<file path="src/rtl/jtcop_gfx_slot_pkg.sv">
// -----------------------------------------------------------------------------
// jtcop_pkg
//   Shared types and constants for the BAC06 tile-layer fetch slot
//   (jtcop_gfx_slot) and its 2-entry cache (jtcop_gfx_cache).
//   - state_t       : slot FSM state, also exported on the slot debug port
//   - CACHE_ENTRIES : number of cache lines (one LRU bit selects the victim)
//   - entry_bits()  : width of one packed {valid, tag, word} cache line
// -----------------------------------------------------------------------------
package jtcop_pkg;

  typedef enum logic [1:0] {
    IDLE = 2'd0,
    REQ  = 2'd1,
    WAIT = 2'd2
  } state_t;

  localparam int CACHE_ENTRIES = 2;

  function automatic int entry_bits(input int aw, input int dw);
    return 1 + aw + dw;
  endfunction

endpackage

</file>
<file path="src/rtl/jtcop_gfx_slot_if.sv">
// -----------------------------------------------------------------------------
// Bus interfaces around jtcop_gfx_slot.
//
// Handshake semantics:
//   Client side (jtcop_gfx_if): the video block holds cs=1 with an address;
//   the slot answers combinationally with ok=1 and data whenever that address
//   is cached. There is no ready: the client keeps asking until ok is seen.
//   SDRAM side (jtcop_sdram_if): sdram_req is a level held together with a
//   stable sdram_addr until the controller returns sdram_ack=1 for one cycle.
//   The word then arrives with a one-cycle sdram_rdy pulse on sdram_din
//   (possibly in the same cycle as the ack).
//
// jtcop_gfx_if  : cs, addr (master->slave); data, ok (slave->master)
// jtcop_sdram_if: sdram_req, sdram_addr (master->slave);
//                 sdram_ack, sdram_rdy, sdram_din (slave->master)
// -----------------------------------------------------------------------------
interface jtcop_gfx_if #(
  parameter int AW = 19,
  parameter int DW = 32
);
  logic          cs;
  logic [AW-1:0] addr;
  logic [DW-1:0] data;
  logic          ok;

  modport master (output cs, output addr, input  data, input  ok);
  modport slave  (input  cs, input  addr, output data, output ok);
endinterface

interface jtcop_sdram_if #(
  parameter int SDW = 22,
  parameter int DW  = 32
);
  logic           sdram_req;
  logic [SDW-1:0] sdram_addr;
  logic           sdram_ack;
  logic           sdram_rdy;
  logic [DW-1:0]  sdram_din;

  modport master (output sdram_req, output sdram_addr,
                  input  sdram_ack, input  sdram_rdy, input sdram_din);
  modport slave  (input  sdram_req, input  sdram_addr,
                  output sdram_ack, output sdram_rdy, output sdram_din);
endinterface

</file>
<file path="src/rtl/jtcop_gfx_cache.sv">
// -----------------------------------------------------------------------------
// jtcop_gfx_cache
//   Two-entry fully associative tag/data store with a single LRU bit.
//   Ports:
//     clk, rst            : clock, synchronous active-high reset
//     inv                 : clears both valid bits; also masks hit this cycle
//     cs, addr            : lookup request
//     fill_en/tag/data    : write {1, tag, data} into the LRU victim entry
//     hit, hit_data       : combinational lookup result (data=0 on no hit)
//     lru_dbg             : current victim pointer
// -----------------------------------------------------------------------------
module jtcop_gfx_cache
  import jtcop_pkg::*;
#(
  parameter int AW = 19,
  parameter int DW = 32
) (
  input  logic          clk,
  input  logic          rst,
  input  logic          inv,
  input  logic          cs,
  input  logic [AW-1:0] addr,
  input  logic          fill_en,
  input  logic [AW-1:0] fill_tag,
  input  logic [DW-1:0] fill_data,
  output logic          hit,
  output logic [DW-1:0] hit_data,
  output logic          lru_dbg
);

  logic [CACHE_ENTRIES-1:0] valid_q, valid_d;
  logic [AW-1:0]            tag_q  [CACHE_ENTRIES];
  logic [AW-1:0]            tag_d  [CACHE_ENTRIES];
  logic [DW-1:0]            word_q [CACHE_ENTRIES];
  logic [DW-1:0]            word_d [CACHE_ENTRIES];
  logic                     lru_q, lru_d;
  logic                     match0, match1;

  always_comb begin
    match0   = valid_q[0] && (tag_q[0] == addr);
    match1   = valid_q[1] && (tag_q[1] == addr);
    // inv kills the valid bits this cycle, so the answer must drop now too
    hit      = cs && !inv && (match0 || match1);
    hit_data = '0;
    if (hit) hit_data = match0 ? word_q[0] : word_q[1];
  end

  always_comb begin
    valid_d = valid_q;
    tag_d   = tag_q;
    word_d  = word_q;
    lru_d   = lru_q;
    if (fill_en) begin
      valid_d[lru_q] = 1'b1;
      tag_d[lru_q]   = fill_tag;
      word_d[lru_q]  = fill_data;
      lru_d          = ~lru_q;
    end else if (hit) begin
      // the entry just used becomes most recent; the other one is the victim
      lru_d = match0 ? 1'b1 : 1'b0;
    end
    if (inv) valid_d = '0;
  end

  always_ff @(posedge clk) begin
    if (rst) begin
      valid_q <= '0;
      tag_q   <= '{default: '0};
      word_q  <= '{default: '0};
      lru_q   <= 1'b0;
    end else begin
      valid_q <= valid_d;
      tag_q   <= tag_d;
      word_q  <= word_d;
      lru_q   <= lru_d;
    end
  end

  assign lru_dbg = lru_q;

endmodule

</file>
<file path="src/rtl/jtcop_gfx_slot.sv">
// -----------------------------------------------------------------------------
// jtcop_gfx_slot
//   Memory-side responder for one BAC06 tile-layer fetch port. Lookups are
//   answered from a 2-entry cache; a miss issues one SDRAM read at
//   OFFSET+addr and fills the cache when the word returns.
//   Ports:
//     clk, rst : clock, synchronous active-high reset
//     inv      : one-cycle cache invalidate (ROM download / CPU write)
//     gfx      : client bus (cs, addr -> data, ok), slave side
//     sdram    : SDRAM controller slot (req, addr -> ack, rdy, din), master
//     st_dbg   : current FSM state
// -----------------------------------------------------------------------------
module jtcop_gfx_slot
  import jtcop_pkg::*;
#(
  parameter int             AW     = 19,
  parameter int             DW     = 32,
  parameter int             SDW    = 22,
  parameter logic [SDW-1:0] OFFSET = '0
) (
  input  logic            clk,
  input  logic            rst,
  input  logic            inv,
  jtcop_gfx_if.slave      gfx,
  jtcop_sdram_if.master   sdram,
  output state_t          st_dbg
);

  state_t         state_q, state_d;
  logic           sdram_req_q, sdram_req_d;
  logic [SDW-1:0] sdram_addr_q, sdram_addr_d;
  logic [AW-1:0]  req_addr_q, req_addr_d;
  logic           fill_kill_q, fill_kill_d;
  logic           fill_rdy;
  logic           fill_en;
  logic           hit;
  logic [DW-1:0]  hit_data;
  logic           lru_unused;

  jtcop_gfx_cache #(
    .AW (AW),
    .DW (DW)
  ) u_cache (
    .clk       (clk),
    .rst       (rst),
    .inv       (inv),
    .cs        (gfx.cs),
    .addr      (gfx.addr),
    .fill_en   (fill_en),
    .fill_tag  (req_addr_q),
    .fill_data (sdram.sdram_din),
    .hit       (hit),
    .hit_data  (hit_data),
    .lru_dbg   (lru_unused)
  );

  always_comb begin
    state_d      = state_q;
    sdram_req_d  = sdram_req_q;
    sdram_addr_d = sdram_addr_q;
    req_addr_d   = req_addr_q;
    fill_kill_d  = fill_kill_q;
    fill_rdy     = 1'b0;
    case (state_q)
      IDLE: begin
        if (gfx.cs && !hit) begin
          // zero-extend then add; the sum wraps modulo 2^SDW
          sdram_addr_d = OFFSET + SDW'(gfx.addr);
          req_addr_d   = gfx.addr;
          sdram_req_d  = 1'b1;
          fill_kill_d  = 1'b0;
          state_d      = REQ;
        end
      end
      REQ: begin
        if (sdram.sdram_ack) begin
          sdram_req_d = 1'b0;
          if (sdram.sdram_rdy) begin
            fill_rdy = 1'b1;
            state_d  = IDLE;
          end else begin
            state_d  = WAIT;
          end
        end
      end
      WAIT: begin
        if (sdram.sdram_rdy) begin
          fill_rdy = 1'b1;
          state_d  = IDLE;
        end
      end
      default: state_d = IDLE;
    endcase
    // an invalidate while a read is outstanding makes that data stale
    if (inv && state_q != IDLE) fill_kill_d = 1'b1;
  end

  // inv in the fill cycle also blocks the write (and the LRU toggle)
  assign fill_en = fill_rdy && !fill_kill_q && !inv;

  always_ff @(posedge clk) begin
    if (rst) begin
      state_q      <= IDLE;
      sdram_req_q  <= 1'b0;
      sdram_addr_q <= '0;
      req_addr_q   <= '0;
      fill_kill_q  <= 1'b0;
    end else begin
      state_q      <= state_d;
      sdram_req_q  <= sdram_req_d;
      sdram_addr_q <= sdram_addr_d;
      req_addr_q   <= req_addr_d;
      fill_kill_q  <= fill_kill_d;
    end
  end

  assign gfx.ok           = hit;
  assign gfx.data         = hit_data;
  assign sdram.sdram_req  = sdram_req_q;
  assign sdram.sdram_addr = sdram_addr_q;
  assign st_dbg           = state_q;

endmodule

</file>
<file path="src/flat_wrapper.sv">
// flat-port wrapper written by rule: the top's interface ports become plain ports
module jtcop_gfx_slot_flat import jtcop_pkg::*;
#(
  parameter int             AW     = 19,
  parameter int             DW     = 32,
  parameter int             SDW    = 22,
  parameter logic [SDW-1:0] OFFSET = '0
)
  (clk, rst, inv, st_dbg, gfx_cs, gfx_addr, gfx_data, gfx_ok, sdram_sdram_req, sdram_sdram_addr, sdram_sdram_ack, sdram_sdram_rdy, sdram_sdram_din);
  jtcop_gfx_if #(.AW(AW), .DW(DW)) gfx_i ();
  jtcop_sdram_if #(.SDW(SDW), .DW(DW)) sdram_i ();
  input  logic clk;
  input  logic rst;
  input  logic inv;
  output state_t st_dbg;
  input wire logic [$bits(gfx_i.cs)-1:0] gfx_cs;
  input wire logic [$bits(gfx_i.addr)-1:0] gfx_addr;
  output wire logic [$bits(gfx_i.data)-1:0] gfx_data;
  output wire logic [$bits(gfx_i.ok)-1:0] gfx_ok;
  output wire logic [$bits(sdram_i.sdram_req)-1:0] sdram_sdram_req;
  output wire logic [$bits(sdram_i.sdram_addr)-1:0] sdram_sdram_addr;
  input wire logic [$bits(sdram_i.sdram_ack)-1:0] sdram_sdram_ack;
  input wire logic [$bits(sdram_i.sdram_rdy)-1:0] sdram_sdram_rdy;
  input wire logic [$bits(sdram_i.sdram_din)-1:0] sdram_sdram_din;
  assign gfx_i.cs = gfx_cs;
  assign gfx_i.addr = gfx_addr;
  assign gfx_data = gfx_i.data;
  assign gfx_ok = gfx_i.ok;
  assign sdram_sdram_req = sdram_i.sdram_req;
  assign sdram_sdram_addr = sdram_i.sdram_addr;
  assign sdram_i.sdram_ack = sdram_sdram_ack;
  assign sdram_i.sdram_rdy = sdram_sdram_rdy;
  assign sdram_i.sdram_din = sdram_sdram_din;
  jtcop_gfx_slot #(.AW(AW), .DW(DW), .SDW(SDW), .OFFSET(OFFSET)) u_core (.clk(clk), .rst(rst), .inv(inv), .gfx(gfx_i), .sdram(sdram_i), .st_dbg(st_dbg));
endmodule
</file>
<file path="config.mk">
export PLATFORM = ihp-sg13g2
export DESIGN_NAME = jtcop_gfx_slot_flat
export DESIGN_NICKNAME = d
export VERILOG_FILES = /design/src/rtl/jtcop_gfx_slot_pkg.sv /design/src/rtl/jtcop_gfx_slot_if.sv /design/src/rtl/jtcop_gfx_cache.sv /design/src/rtl/jtcop_gfx_slot.sv /design/src/flat_wrapper.sv
export SDC_FILE = /design/constraint.sdc
export NUM_CORES = 1
export LEC_CHECK = 0
export ABC_CLOCK_PERIOD_IN_PS = 1300
export BUFFER_PORTS_ARGS = -buffer_cell sg13g2_buf_4
export CAP_MARGIN = 20
export CORE_MARGIN = 22
export CORE_UTILIZATION = 25
export CTS_BUF_LIST = sg13g2_buf_16
export DETAILED_ROUTE_END_ITERATION = 10
export PLACE_DENSITY = 0.52
export SYNTH_ARGS = -nofsm -noshare
export SYNTH_HDL_FRONTEND = slang
export SYNTH_SLANG_ARGS = --single-unit
</file>
<file path="constraint.sdc">
create_clock -name clk -period 1.3 [get_ports clk]
set_input_delay 0.065 -clock clk [delete_from_list [all_inputs] [get_ports clk]]
set_output_delay 0.065 -clock clk [all_outputs]
set_load 0.05 [all_outputs]
</file>
==> results of run 1 <==
==> final cells by class <==
| type | count | area [um2] |
|---|---|---|
| Clock buffer | 49 | 2220 |
| Clock inverter | 1 | 5.44 |
| Fill cell | 2835 | 26900 |
| Inverter | 4 | 34.5 |
| Multi-Input combinational cell | 515 | 5800 |
| Sequential cell | 128 | 6270 |
| Tie cell | 131 | 951 |
| Timing Repair Buffer | 293 | 5070 |
==> per-layer routing <==
| metal | GRT usage (%) | part of all wire, % | routed length, um | vias up |
|---|---|---|---|---|
| Metal1 | - | - | - | 3117 |
| Metal2 | 12.9 | 55 | 15900 | 2455 |
| Metal4 | 0 | 0.85 | 247 | 0 |
| Metal3 | 8.86 | 44 | 12800 | 41 |
| Metal5 | 0 | 0 | 0 | - |
==> worst max-delay path, cell delays in order (launching register included) <==
cell	delay, ps
dfrbpq_1	180
xnor2_1	120
nand4_1	140
nor3_2	200
and2_1	160
buf_8	100
buf_8	70
mux2_1	150
and2_1	90
buf_8	90
==> synth_stat cells <==
cell      number
nor4_1         1
buf_16         2
nand4_1        9
or4_1          1
nand2b_1       5
nor3_2         2
inv_2          1
buf_4         13
nor2_1         4
a21o_1         1
inv_1          3
o21ai_1        2
xnor2_1       36
and2_2         1
buf_2         13
buf_1         20
tiehi          1
nor2b_1       38
buf_8          7
tielo          1
nand3b_1       2
mux2_1        42
nand2_1      209
nand3_1        1
a22oi_1        2
dfrbpq_1     128
nor2b_2        1
and2_1        35
xor2_1         2
or2_1          1
mux2_2         9
nor4_2         2
a21oi_1      105
nor3_1         4
==> sequential cells by signal, indices dropped and copies added, names as in the netlist <==
name                    count
u_core.u_cache.word_q      64
u_core.u_cache.tag_q       38
u_core.req_addr_q          19
u_core.st_dbg               2
u_core.u_cache.valid_q      2
u_core.fill_kill_q          1
u_core.sdram.sdram_req      1
u_core.u_cache.lru_dbg      1
==> metrics by stage <==
stage / setup TNS, ps / total power [uW] / hold WS, ps
floorplan: 0 / 5830 / 124
global placement: -2940 / 6090 / 219
detailed placement: -3530 / 6100 / 218
CTS: -16980 / 13500 / 24.6
global route: -22160 / 13800 / 29.2
finish: -12050 / 13400 / 54.5
==> timing repair <==
item | CTS | global route
hold endpoints to repair | 66 | 0
resized for setup | 50 | 248
setup buffers | 10 | 14
setup endpoints to repair | 48 | 160
hold buffers | 34 | 0
pin swaps | 38 | 117
cloned | 0 | 0
==> cells by family after synthesis <==
family,after synthesis
compound gates,110
xor+xnor,38
other cells,2
simple gates,316
mux,51
buf+inv,59
flops,128
==> worst min path at each step <==
stage | startpoint | endpoint | slack [ps] | cells past startpoint
2_1_floorplan | sdram_sdram_rdy | u_core.st_dbg[1]$_SDFFE_PP0P_ | 120 | 1
5_1_grt | gfx_addr[12] | u_core.req_addr_q[12]$_SDFFE_PP0P_ | 30 | 3
4_1_cts | gfx_addr[12] | u_core.req_addr_q[12]$_SDFFE_PP0P_ | 20 | 3
3_3_place_gp | sdram_sdram_rdy | u_core.st_dbg[1]$_SDFFE_PP0P_ | 220 | 2
3_5_place_dp | sdram_sdram_rdy | u_core.st_dbg[1]$_SDFFE_PP0P_ | 220 | 2
6_report | gfx_cs | u_core.st_dbg[0]$_SDFFE_PP0P_ | 50 | 4
==> power by group through the flow <==
stage	logic (uW)	clock network, uW	registers, uW
after global routing	776	7520	5480
after floorplan	264	0	5560
after global placement	586	0	5510
after detailed placement	588	0	5510
final	720	7250	5480
after CTS	669	7320	5470
==> flow_summary.yaml, run 1 <==
status:
  status: "finished, violations left"
  failed_checks: "max-fanout violations, negative setup slack"
placement:
  dpl_worst_slack_ps: -167
  gp_congestion: 0.517
  dpl.hpwl_um: 21600
  dpl.cell_count: 1020
  placed_area_um2: 15300
  place.port_buffers: 111
global_route:
  grt_max_degree: 17
  grt.overflow.total: 0
  grt_use_total_pct: 5.34
  first_global_vias: 5947
  grt_pass1_wl_um: 41800
  antenna_found_initial: 0
setup_path:
  r2r-start: "u_core.u_cache.tag_q[18]$_SDFFE_PP0P_"
  cp_max_fo: 7
  endpoint: "gfx_data[6]"
  startpoint: "u_core.u_cache.tag_q[23]$_SDFFE_PP0P_"
  start_kind: "flop"
  worstPathRequired_ps: 1240
  reg2reg_depth: 8
  reg2reg_to: "u_core.req_addr_q[1]$_SDFFE_PP0P_"
  cp.arrival_ps: 1580
  r2r_slack_ps: -100
  critPathCaptureType: "primary output"
  critPathKind: "reg -> out"
clock_tree:
  htreeDepth: 5
  cts_tree: "done"
  cts-root-buf: "buf_16"
  clk_pin_slew_ps: 20
  clk_path_buf_depth: 3
  cts_sinks: 128
  cts_buffers: 49
  clkLatencyLatePin_ps: 280
floorplan:
  ios: 115
  die-area_um2: 69600
  initial_utilization_pct: 25.5
  die_h_um: 264
  fp-row-count: 57
  die_x_um: 264
  core-area_um2: 47300
  tapCellCount: 0
timing:
  slew_headroom_pct: 90.2
  max_freq_mhz: 607
  tightest_slew_ps: 245
  drv_slew: 0
  drv_fanout: 1
  layout_min_cycle_time_ps: 1650
  finalCritPeriodShare_pct: 127
  rsz0062_at_grt: "yes"
  layout_setup_ws_ps: -347
  fin_skew_ps: 4.24
  hold_violations: 0
  setup_viol: 52
synthesis:
  yosysSeqAreaShare_pct: 51.9
  synth.yosys.warnings: 1
  synth-seq-cells: 128
  synth_top_area_share_pct: 51.9
  syn_area_per_cell_um2: 17.1
  yosysTopAreaCell: "dfrbpq_1"
  synth-compound-area-share_pct: 8.33
  ys_types: 34
  yosys-top-cells-area: "dfrbpq_1 52%, nand2_1 13%, a21oi_1 7.9%"
  synthSimpleGateAreaFrac_pct: 21.2
  synthXorXnorAreaFrac_pct: 4.57
  yosys-mux-area-fraction_pct: 7.80
  synth_comb_area_leader: "simple AND/OR/NAND/NOR gates"
  synth.cell_area_um2: 12100
  syn_inst: 704
routing:
  drtPass1Iterations: 4
  drt_iter0_drc: 167
  wl_per_cell_um: 25.8
  num_vias: 5613
  wl_um: 28900
  ant_nets: 0
  drc: 0
  vias_per_cell: 5.01
finish:
  final_common_cell: "tiehi"
  fin_nets: 1179
  final_cells: 1121
  area_growth_pct: 68.7
  utilization_pct: 43.1
  layout_common_cells: "128 x tiehi, 126 x dfrbpq_1, 121 x nand2_1"
  drive_above_1_share_pct: 37.6
  stdcell_area_um2: 20400
  n_antenna_cell: 0
pwr:
  switching_share_pct: 16.4
  pwr-share-seq_pct: 40.7
  p_clk_share_pct: 53.9
  power_density_nw_per_um2: 660
  p_int_uw: 11200
  p_leak_uw: 1.88
  peakVddDrop_uv: 12000
  p_switching_uw: 2200
  pwr-share-comb_pct: 5.4
min_path:
  hold_path_class: "in -> reg"
flow_run:
  max-cap-violations: 0
(Power assumes the default switching activity.)
==> run 2: changes to the inputs <==
--- a/config.mk
+++ b/config.mk
@@ -8,11 +8,13 @@
 export ABC_CLOCK_PERIOD_IN_PS = 1300
 export BUFFER_PORTS_ARGS = -buffer_cell sg13g2_buf_4
 export CAP_MARGIN = 20
+export CELL_PAD_IN_SITES_DETAIL_PLACEMENT = 1
+export CELL_PAD_IN_SITES_GLOBAL_PLACEMENT = 1
 export CORE_MARGIN = 22
 export CORE_UTILIZATION = 25
 export CTS_BUF_LIST = sg13g2_buf_16
 export DETAILED_ROUTE_END_ITERATION = 10
-export PLACE_DENSITY = 0.52
+export PLACE_DENSITY = 0.59
 export SYNTH_ARGS = -nofsm -noshare
 export SYNTH_HDL_FRONTEND = slang
 export SYNTH_SLANG_ARGS = --single-unit
==> run 2 against run 1 <==
  * Combinational power shrank 3.2%
  * Critical endpoint is now gfx_data[0]
  * Clock skew grew 0.96 ps
  * Critical path type unchanged
  * Count of clock-buffer cells in the layout did not move
  * Cell area fell by 5.7%
  * The flow still finishes with violations (max-fanout violations, negative setup slack)
==> flow_summary.yaml, run 2 (same netlist as run 1, synthesis figures left out) <==
status:
  status: "finished, violations left"
  failed_checks: "max-fanout violations, negative setup slack"
floorplan:
  core-area_um2: 47300
  die_h_um: 264
  ios: 115
  die-area_um2: 69600
  die_x_um: 264
  fp-row-count: 57
  tapCellCount: 0
  initial_utilization_pct: 25.5
timing:
  finalCritPeriodShare_pct: 130
  tightest_slew_ps: 274
  drv_slew: 0
  layout_setup_ws_ps: -396
  rsz0062_at_grt: "yes"
  slew_headroom_pct: 89.1
  drv_fanout: 1
  fin_skew_ps: 5.20
  hold_violations: 0
  layout_min_cycle_time_ps: 1700
  max_freq_mhz: 590
  tns_ps: -14840
  setup_viol: 54
clock_tree:
  cts_buffers: 49
  clk_path_buf_depth: 3
  htreeDepth: 5
  cts-root-buf: "buf_16"
  cts_sinks: 128
  clkLatencyLatePin_ps: 290
  clk_pin_slew_ps: 20
  cts_tree: "done"
setup_path:
  critPathCaptureType: "primary output"
  path_common_cell: "buf_8"
  critPathKind: "reg -> out"
  reg2reg_to: "u_core.req_addr_q[2]$_SDFFE_PP0P_"
  reg2reg_depth: 9
  slowest_stage: "dfrbpq_2"
  r2r_slack_ps: -210
  cp_max_fo: 8
  cp.arrival_ps: 1630
  critPathBufInv: 3
  max_stage_delay_ps: 190
  startpoint: "u_core.u_cache.tag_q[30]$_SDFFE_PP0P_"
  cp_num_cells: 9
  worstPathRequired_ps: 1240
  start_kind: "flop"
  crit_family: "simple AND/OR/NAND/NOR gates"
  r2r-start: "u_core.u_cache.tag_q[30]$_SDFFE_PP0P_"
  crit_chain: "xnor2_1 > nand4_1 > nor3_2 > buf_1 > and2_2 > buf_8 > mux2_2 > and2_1 > buf_8"
finish:
  utilization_pct: 40.6
  layout_common_cells: "191 x nand2_1, 128 x tiehi, 124 x dfrbpq_1"
  n_antenna_cell: 0
  largest_register_ffs: 64
  regMostFlops: "u_core.u_cache.word_q"
  fin_nets: 1175
  multi_input_area_um2: 5250
  top_regs: "u_core.u_cache.word_q x64, u_core.u_cache.tag_q x38, u_core.req_addr_q x19"
  regArea_um2: 6280
  final_common_cell: "nand2_1"
  stdcell_area_um2: 19200
  drive_above_1_share_pct: 25.6
  area_growth_pct: 59.0
  nFillCells: 3199
  final_cells: 1117
routing:
  drt_iter0_drc: 150
  ant_nets: 0
  num_vias: 5543
  wl_um: 30000
  vias_per_cell: 4.96
  wl_per_cell_um: 26.8
  drc: 0
  drtPass1Iterations: 4
min_path:
  hold_start: "rst"
  hold_path_class: "in -> reg"
  min_to: "u_core.req_addr_q[8]$_SDFFE_PP0P_"
  min_path_cells: 3
flow_run:
  max-cap-violations: 0
global_route:
  grt_use_total_pct: 5.76
  antenna_found_initial: 0
  first_global_vias: 6288
  grt.overflow.total: 0
  grt_pass1_wl_um: 45500
  grt_max_degree: 17
placement:
  gp_congestion: 0.516
  placed_area_um2: 15300
  dpl.cell_count: 1017
  place.port_buffers: 111
  dpl.hpwl_um: 23000
pwr:
  p_leak_uw: 1.84
  peakVddDrop_uv: 14100
  power_density_nw_per_um2: 699
==> run 2: cell count changes in the layout (fill, tap and decap cells not counted), moves of 2 or more <==
cell,before,now
a21oi_1,31,87
a21oi_2,74,18
and2_1,33,29
and2_2,3,7
buf_1,72,83
buf_16,73,57
buf_2,11,9
dfrbpq_1,126,124
dfrbpq_2,2,4
dlygate4sd3_1,33,35
nand2_1,121,191
nand2_2,88,18
==> run 2: cell type report <==
| type | count | share of cell area (%) |
|---|---|---|
| clock inverter | 1 | 0.0284 |
| multi-input combinational | 515 | 27.4 |
| sequential | 128 | 32.7 |
| inverter | 4 | 0.123 |
| clock buffer | 49 | 11.6 |
| timing repair buffer | 289 | 23.2 |
| tie | 131 | 4.95 |
==> run 2: how the worst max path moves through the flow <==
| stage | slack [ps] | endpoint |
|---|---|---|
| final | -400 | gfx_data[0] |
| after global routing | -530 | gfx_data[0] |
| after CTS | -450 | gfx_data[0] |
| after detailed placement | -210 | gfx_data[20] |
| after global placement | -200 | gfx_data[19] |
| after floorplan | 20 | u_core.u_cache.tag_q[10]$_SDFFE_PP0P_ |
==> run 2: routing by layer <==
metal	global-route usage [%]	vias to the layer above	wire length, um
Metal5	0	-	0
Metal4	0	0	83
Metal3	9.66	18	13800
Metal2	13.8	2420	16100
Metal1	-	3105	-
==> run 2: power by group <==
part           switching, uW  total, uW  internal, uW
clock                   1800       7250          5450
combinational            345        697           351
sequential              43.6       5480          5430
total                   2180      13400         11200
==> run 2: stage by stage <==
stage	hold WS [ps]	setup WS (ps)	total power [uW]
6_report	48.1	-396	13400
5_1_grt	34.4	-533	13800
4_1_cts	26.4	-454	13500
3_5_place_dp	214	-210	6100
3_3_place_gp	208	-200	6100
2_1_floorplan	124	16.1	5830
==> run 2: what timing repair did <==
action / in CTS / in global routing
gates cloned: 0 / 0
endpoints found under the hold margin: 66 / 0
setup buffers: 9 / 13
gates resized for setup: 62 / 76
endpoints found under the setup margin: 125 / 155
pin swaps: 36 / 26
hold buffers: 35 / 0
==> run 2: worst register-to-register path, stage delays in order, from the launching register on <==
cell	delay, ps
dfrbpq_2	190
xnor2_1	130
nand4_1	160
nor3_2	180
buf_1	110
a22oi_1	80
buf_2	110
and2_2	170
buf_8	130
mux2_2	140
==> run 3: changes to the inputs <==
--- a/config.mk
+++ b/config.mk
@@ -5,11 +5,12 @@
 export SDC_FILE = /design/constraint.sdc
 export NUM_CORES = 1
 export LEC_CHECK = 0
-export ABC_CLOCK_PERIOD_IN_PS = 1300
+export ABC_CLOCK_PERIOD_IN_PS = 1660
 export BUFFER_PORTS_ARGS = -buffer_cell sg13g2_buf_4
 export CAP_MARGIN = 20
 export CELL_PAD_IN_SITES_DETAIL_PLACEMENT = 1
 export CELL_PAD_IN_SITES_GLOBAL_PLACEMENT = 1
+export CORE_ASPECT_RATIO = 1.2
 export CORE_MARGIN = 22
 export CORE_UTILIZATION = 25
 export CTS_BUF_LIST = sg13g2_buf_16
==> constraint.sdc (replaced) <==
create_clock -name clk -period 1.66 [get_ports clk]
set_input_delay 0.083 -clock clk [delete_from_list [all_inputs] [get_ports clk]]
set_output_delay 0.083 -clock clk [all_outputs]
set_load 0.05 [all_outputs]
==> run 3 against run 2 <==
  * The flow still finishes with violations (max-fanout violations, negative setup slack)
  * Sequential share of layout area up 1.8 points
  * Final cell count down 4.1%
  * First-iteration DRC count up 35%
  * Worst setup slack better by 340 ps
  * Critical path type unchanged
  * Highest routed layer is now Metal5
==> flow_summary.yaml, run 3 (same netlist as run 1, synthesis figures left out) <==
status:
  status: "finished, violations left"
  failed_checks: "max-fanout violations, negative setup slack"
floorplan:
  die_h_um: 285
  core-area_um2: 47700
  ios: 115
  die_x_um: 245
  die-area_um2: 69600
  initial_utilization_pct: 25.3
  fp-row-count: 63
  tapCellCount: 0
timing:
  setup_viol: 29
  fin_skew_ps: 4.61
  slew_headroom_pct: 91.3
  whs_ps: 31.9
  finalCritPeriodShare_pct: 103
  max_freq_mhz: 583
  hold_violations: 0
  layout_setup_ws_ps: -54.7
  tightest_slew_ps: 218
  drv_fanout: 1
  layout_min_cycle_time_ps: 1710
  drv_slew: 0
  rsz0062_at_grt: "yes"
pwr:
  peakVddDrop_uv: 24300
  p_leak_uw: 1.92
  power_density_nw_per_um2: 576
setup_path:
  cp.arrival_ps: 1630
  path_common_cell: "buf_8"
  critPathKind: "reg -> out"
  crit_chain: "xnor2_1 > nand4_1 > buf_1 > nor2_2 > nand2_2 > buf_8 > buf_16 > mux2_1 > and2_1 > buf_8"
  start_kind: "flop"
  cp_max_fo: 8
  r2r-start: "u_core.u_cache.tag_q[32]$_SDFFE_PP0P_"
  endpoint: "gfx_data[30]"
  slowest_stage: "dfrbpq_2"
  worstPathRequired_ps: 1580
  startpoint: "u_core.u_cache.tag_q[32]$_SDFFE_PP0P_"
  r2r_slack_ps: 140
  max_stage_delay_ps: 180
  reg2reg_depth: 9
  reg2reg_to: "u_core.req_addr_q[5]$_SDFFE_PP0P_"
  critPathCaptureType: "primary output"
clock_tree:
  cts_buffers: 49
  clk_pin_slew_ps: 20
  cts_tree: "done"
  clkLatencyLatePin_ps: 290
  cts_sinks: 128
  cts-root-buf: "buf_16"
  clk_path_buf_depth: 3
  htreeDepth: 5
finish:
  final_cells: 1071
  layout_common_cells: "208 x nand2_1, 128 x tiehi, 125 x dfrbpq_1"
  area_growth_pct: 50.4
  drive_above_1_share_pct: 20.6
  fin_nets: 1130
  regMostFlops: "u_core.u_cache.word_q"
  largest_register_ffs: 64
  top_regs: "u_core.u_cache.word_q x64, u_core.u_cache.tag_q x38, u_core.req_addr_q x19"
  final_common_cell: "nand2_1"
  n_antenna_cell: 0
  nFillCells: 3257
global_route:
  grt_max_degree: 17
  grt.overflow.total: 0
  grt_use_total_pct: 5.67
  antenna_found_initial: 0
  first_global_vias: 6020
  grt_pass1_wl_um: 44100
flow_run:
  max-cap-violations: 0
routing:
  route.metal4.wl_um: 132
  drc: 0
  ant_nets: 0
  drtPass1Iterations: 4
  highest_layer: "Metal5"
  wl_per_cell_um: 27.2
  metal2_length_um: 16700
  vias_per_cell: 5.10
  wl_metal3_um: 12200
  wl_um: 29100
  num_vias: 5457
  drt_iter0_drc: 203
placement:
  gp_congestion: 0.499
  dpl.hpwl_um: 22100
  place.port_buffers: 111
  dpl.cell_count: 966
min_path:
  hold_path_class: "in -> reg"
[run 3: changes by cell type in the layout (fill, tap and decap cells not counted), moves of 2 or more]
| cell | delta |
|---|---|
| buf_8 | -26 |
| buf_1 | -21 |
| a21oi_1 | +18 |
| a21oi_2 | -18 |
| nand2_1 | +17 |
| nand2_2 | -17 |
| buf_2 | +6 |
| buf_16 | -3 |
| buf_4 | -3 |
| and2_1 | +2 |
| and2_2 | -2 |
| dlygate4sd3_1 | +2 |
[run 3: timing repair]
item | in CTS | in global routing
endpoints found under the setup margin | 31 | 87
pin swaps | 14 | 10
setup buffers | 13 | 10
hold endpoints to repair | 71 | 0
hold buffers | 37 | 0
gates resized for setup | 48 | 20
[run 3: metrics by stage]
stage / total power (uW) / setup slack, ps / utilization (%) / setup TNS [ps] / area [um2]
after global routing: 10800 / -197 / 38.1 / -5390 / 18200
final: 10500 / -54.7 / 38.1 / -560 / 18200
after global placement: 4760 / 128 / 30.6 / 0 / 14600
after floorplan: 4560 / 334 / - / 0 / 13000
after CTS: 10500 / -73.4 / 37.6 / -2040 / 17900
after detailed placement: 4760 / 120 / 30.6 / 0 / 14600
[run 3: how the worst min path moves through the flow]
stage	cells past startpoint	to	start	slack, ps
finish	3	u_core.fill_kill_q$_SDFFE_PP0P_	inv	30
global route	3	u_core.fill_kill_q$_SDFFE_PP0P_	inv	20
global placement	2	u_core.st_dbg[1]$_SDFFE_PP0P_	sdram_sdram_rdy	230
floorplan	1	u_core.st_dbg[1]$_SDFFE_PP0P_	sdram_sdram_rdy	140
CTS	3	u_core.fill_kill_q$_SDFFE_PP0P_	inv	3
detailed placement	2	u_core.st_dbg[1]$_SDFFE_PP0P_	sdram_sdram_rdy	230
[run 3: layout make-up]
cell class	instances	area, um2	area share [%]
clock buffer	49	2220	12.2
sequential	128	6280	34.6
timing repair buffer	244	3600	19.8
tie	131	951	5.24
multi-input combinational	515	5080	28.0
inverter	4	23.6	0.130
[run 3: power by group]
part,total [uW],internal (uW),switching [uW]
sequential,4290,4250,33.1
clock,5670,4270,1400
combinational,511,250,261
[run 3: critical path: cells and delay by family (launching register included)]
family	cells	cell delay [ps]
DFF	1	180
muxes	1	160
xor gates and xnor gates	1	140
buffers and inverters	4	410
and+or+nand+nor	4	460
[run 3: metal layers]
metal	global-route usage (%)	vias up
Metal1	-	3001
Metal2	14.8	2427
Metal3	8.54	25
Metal4	0	4
Metal5	0	-
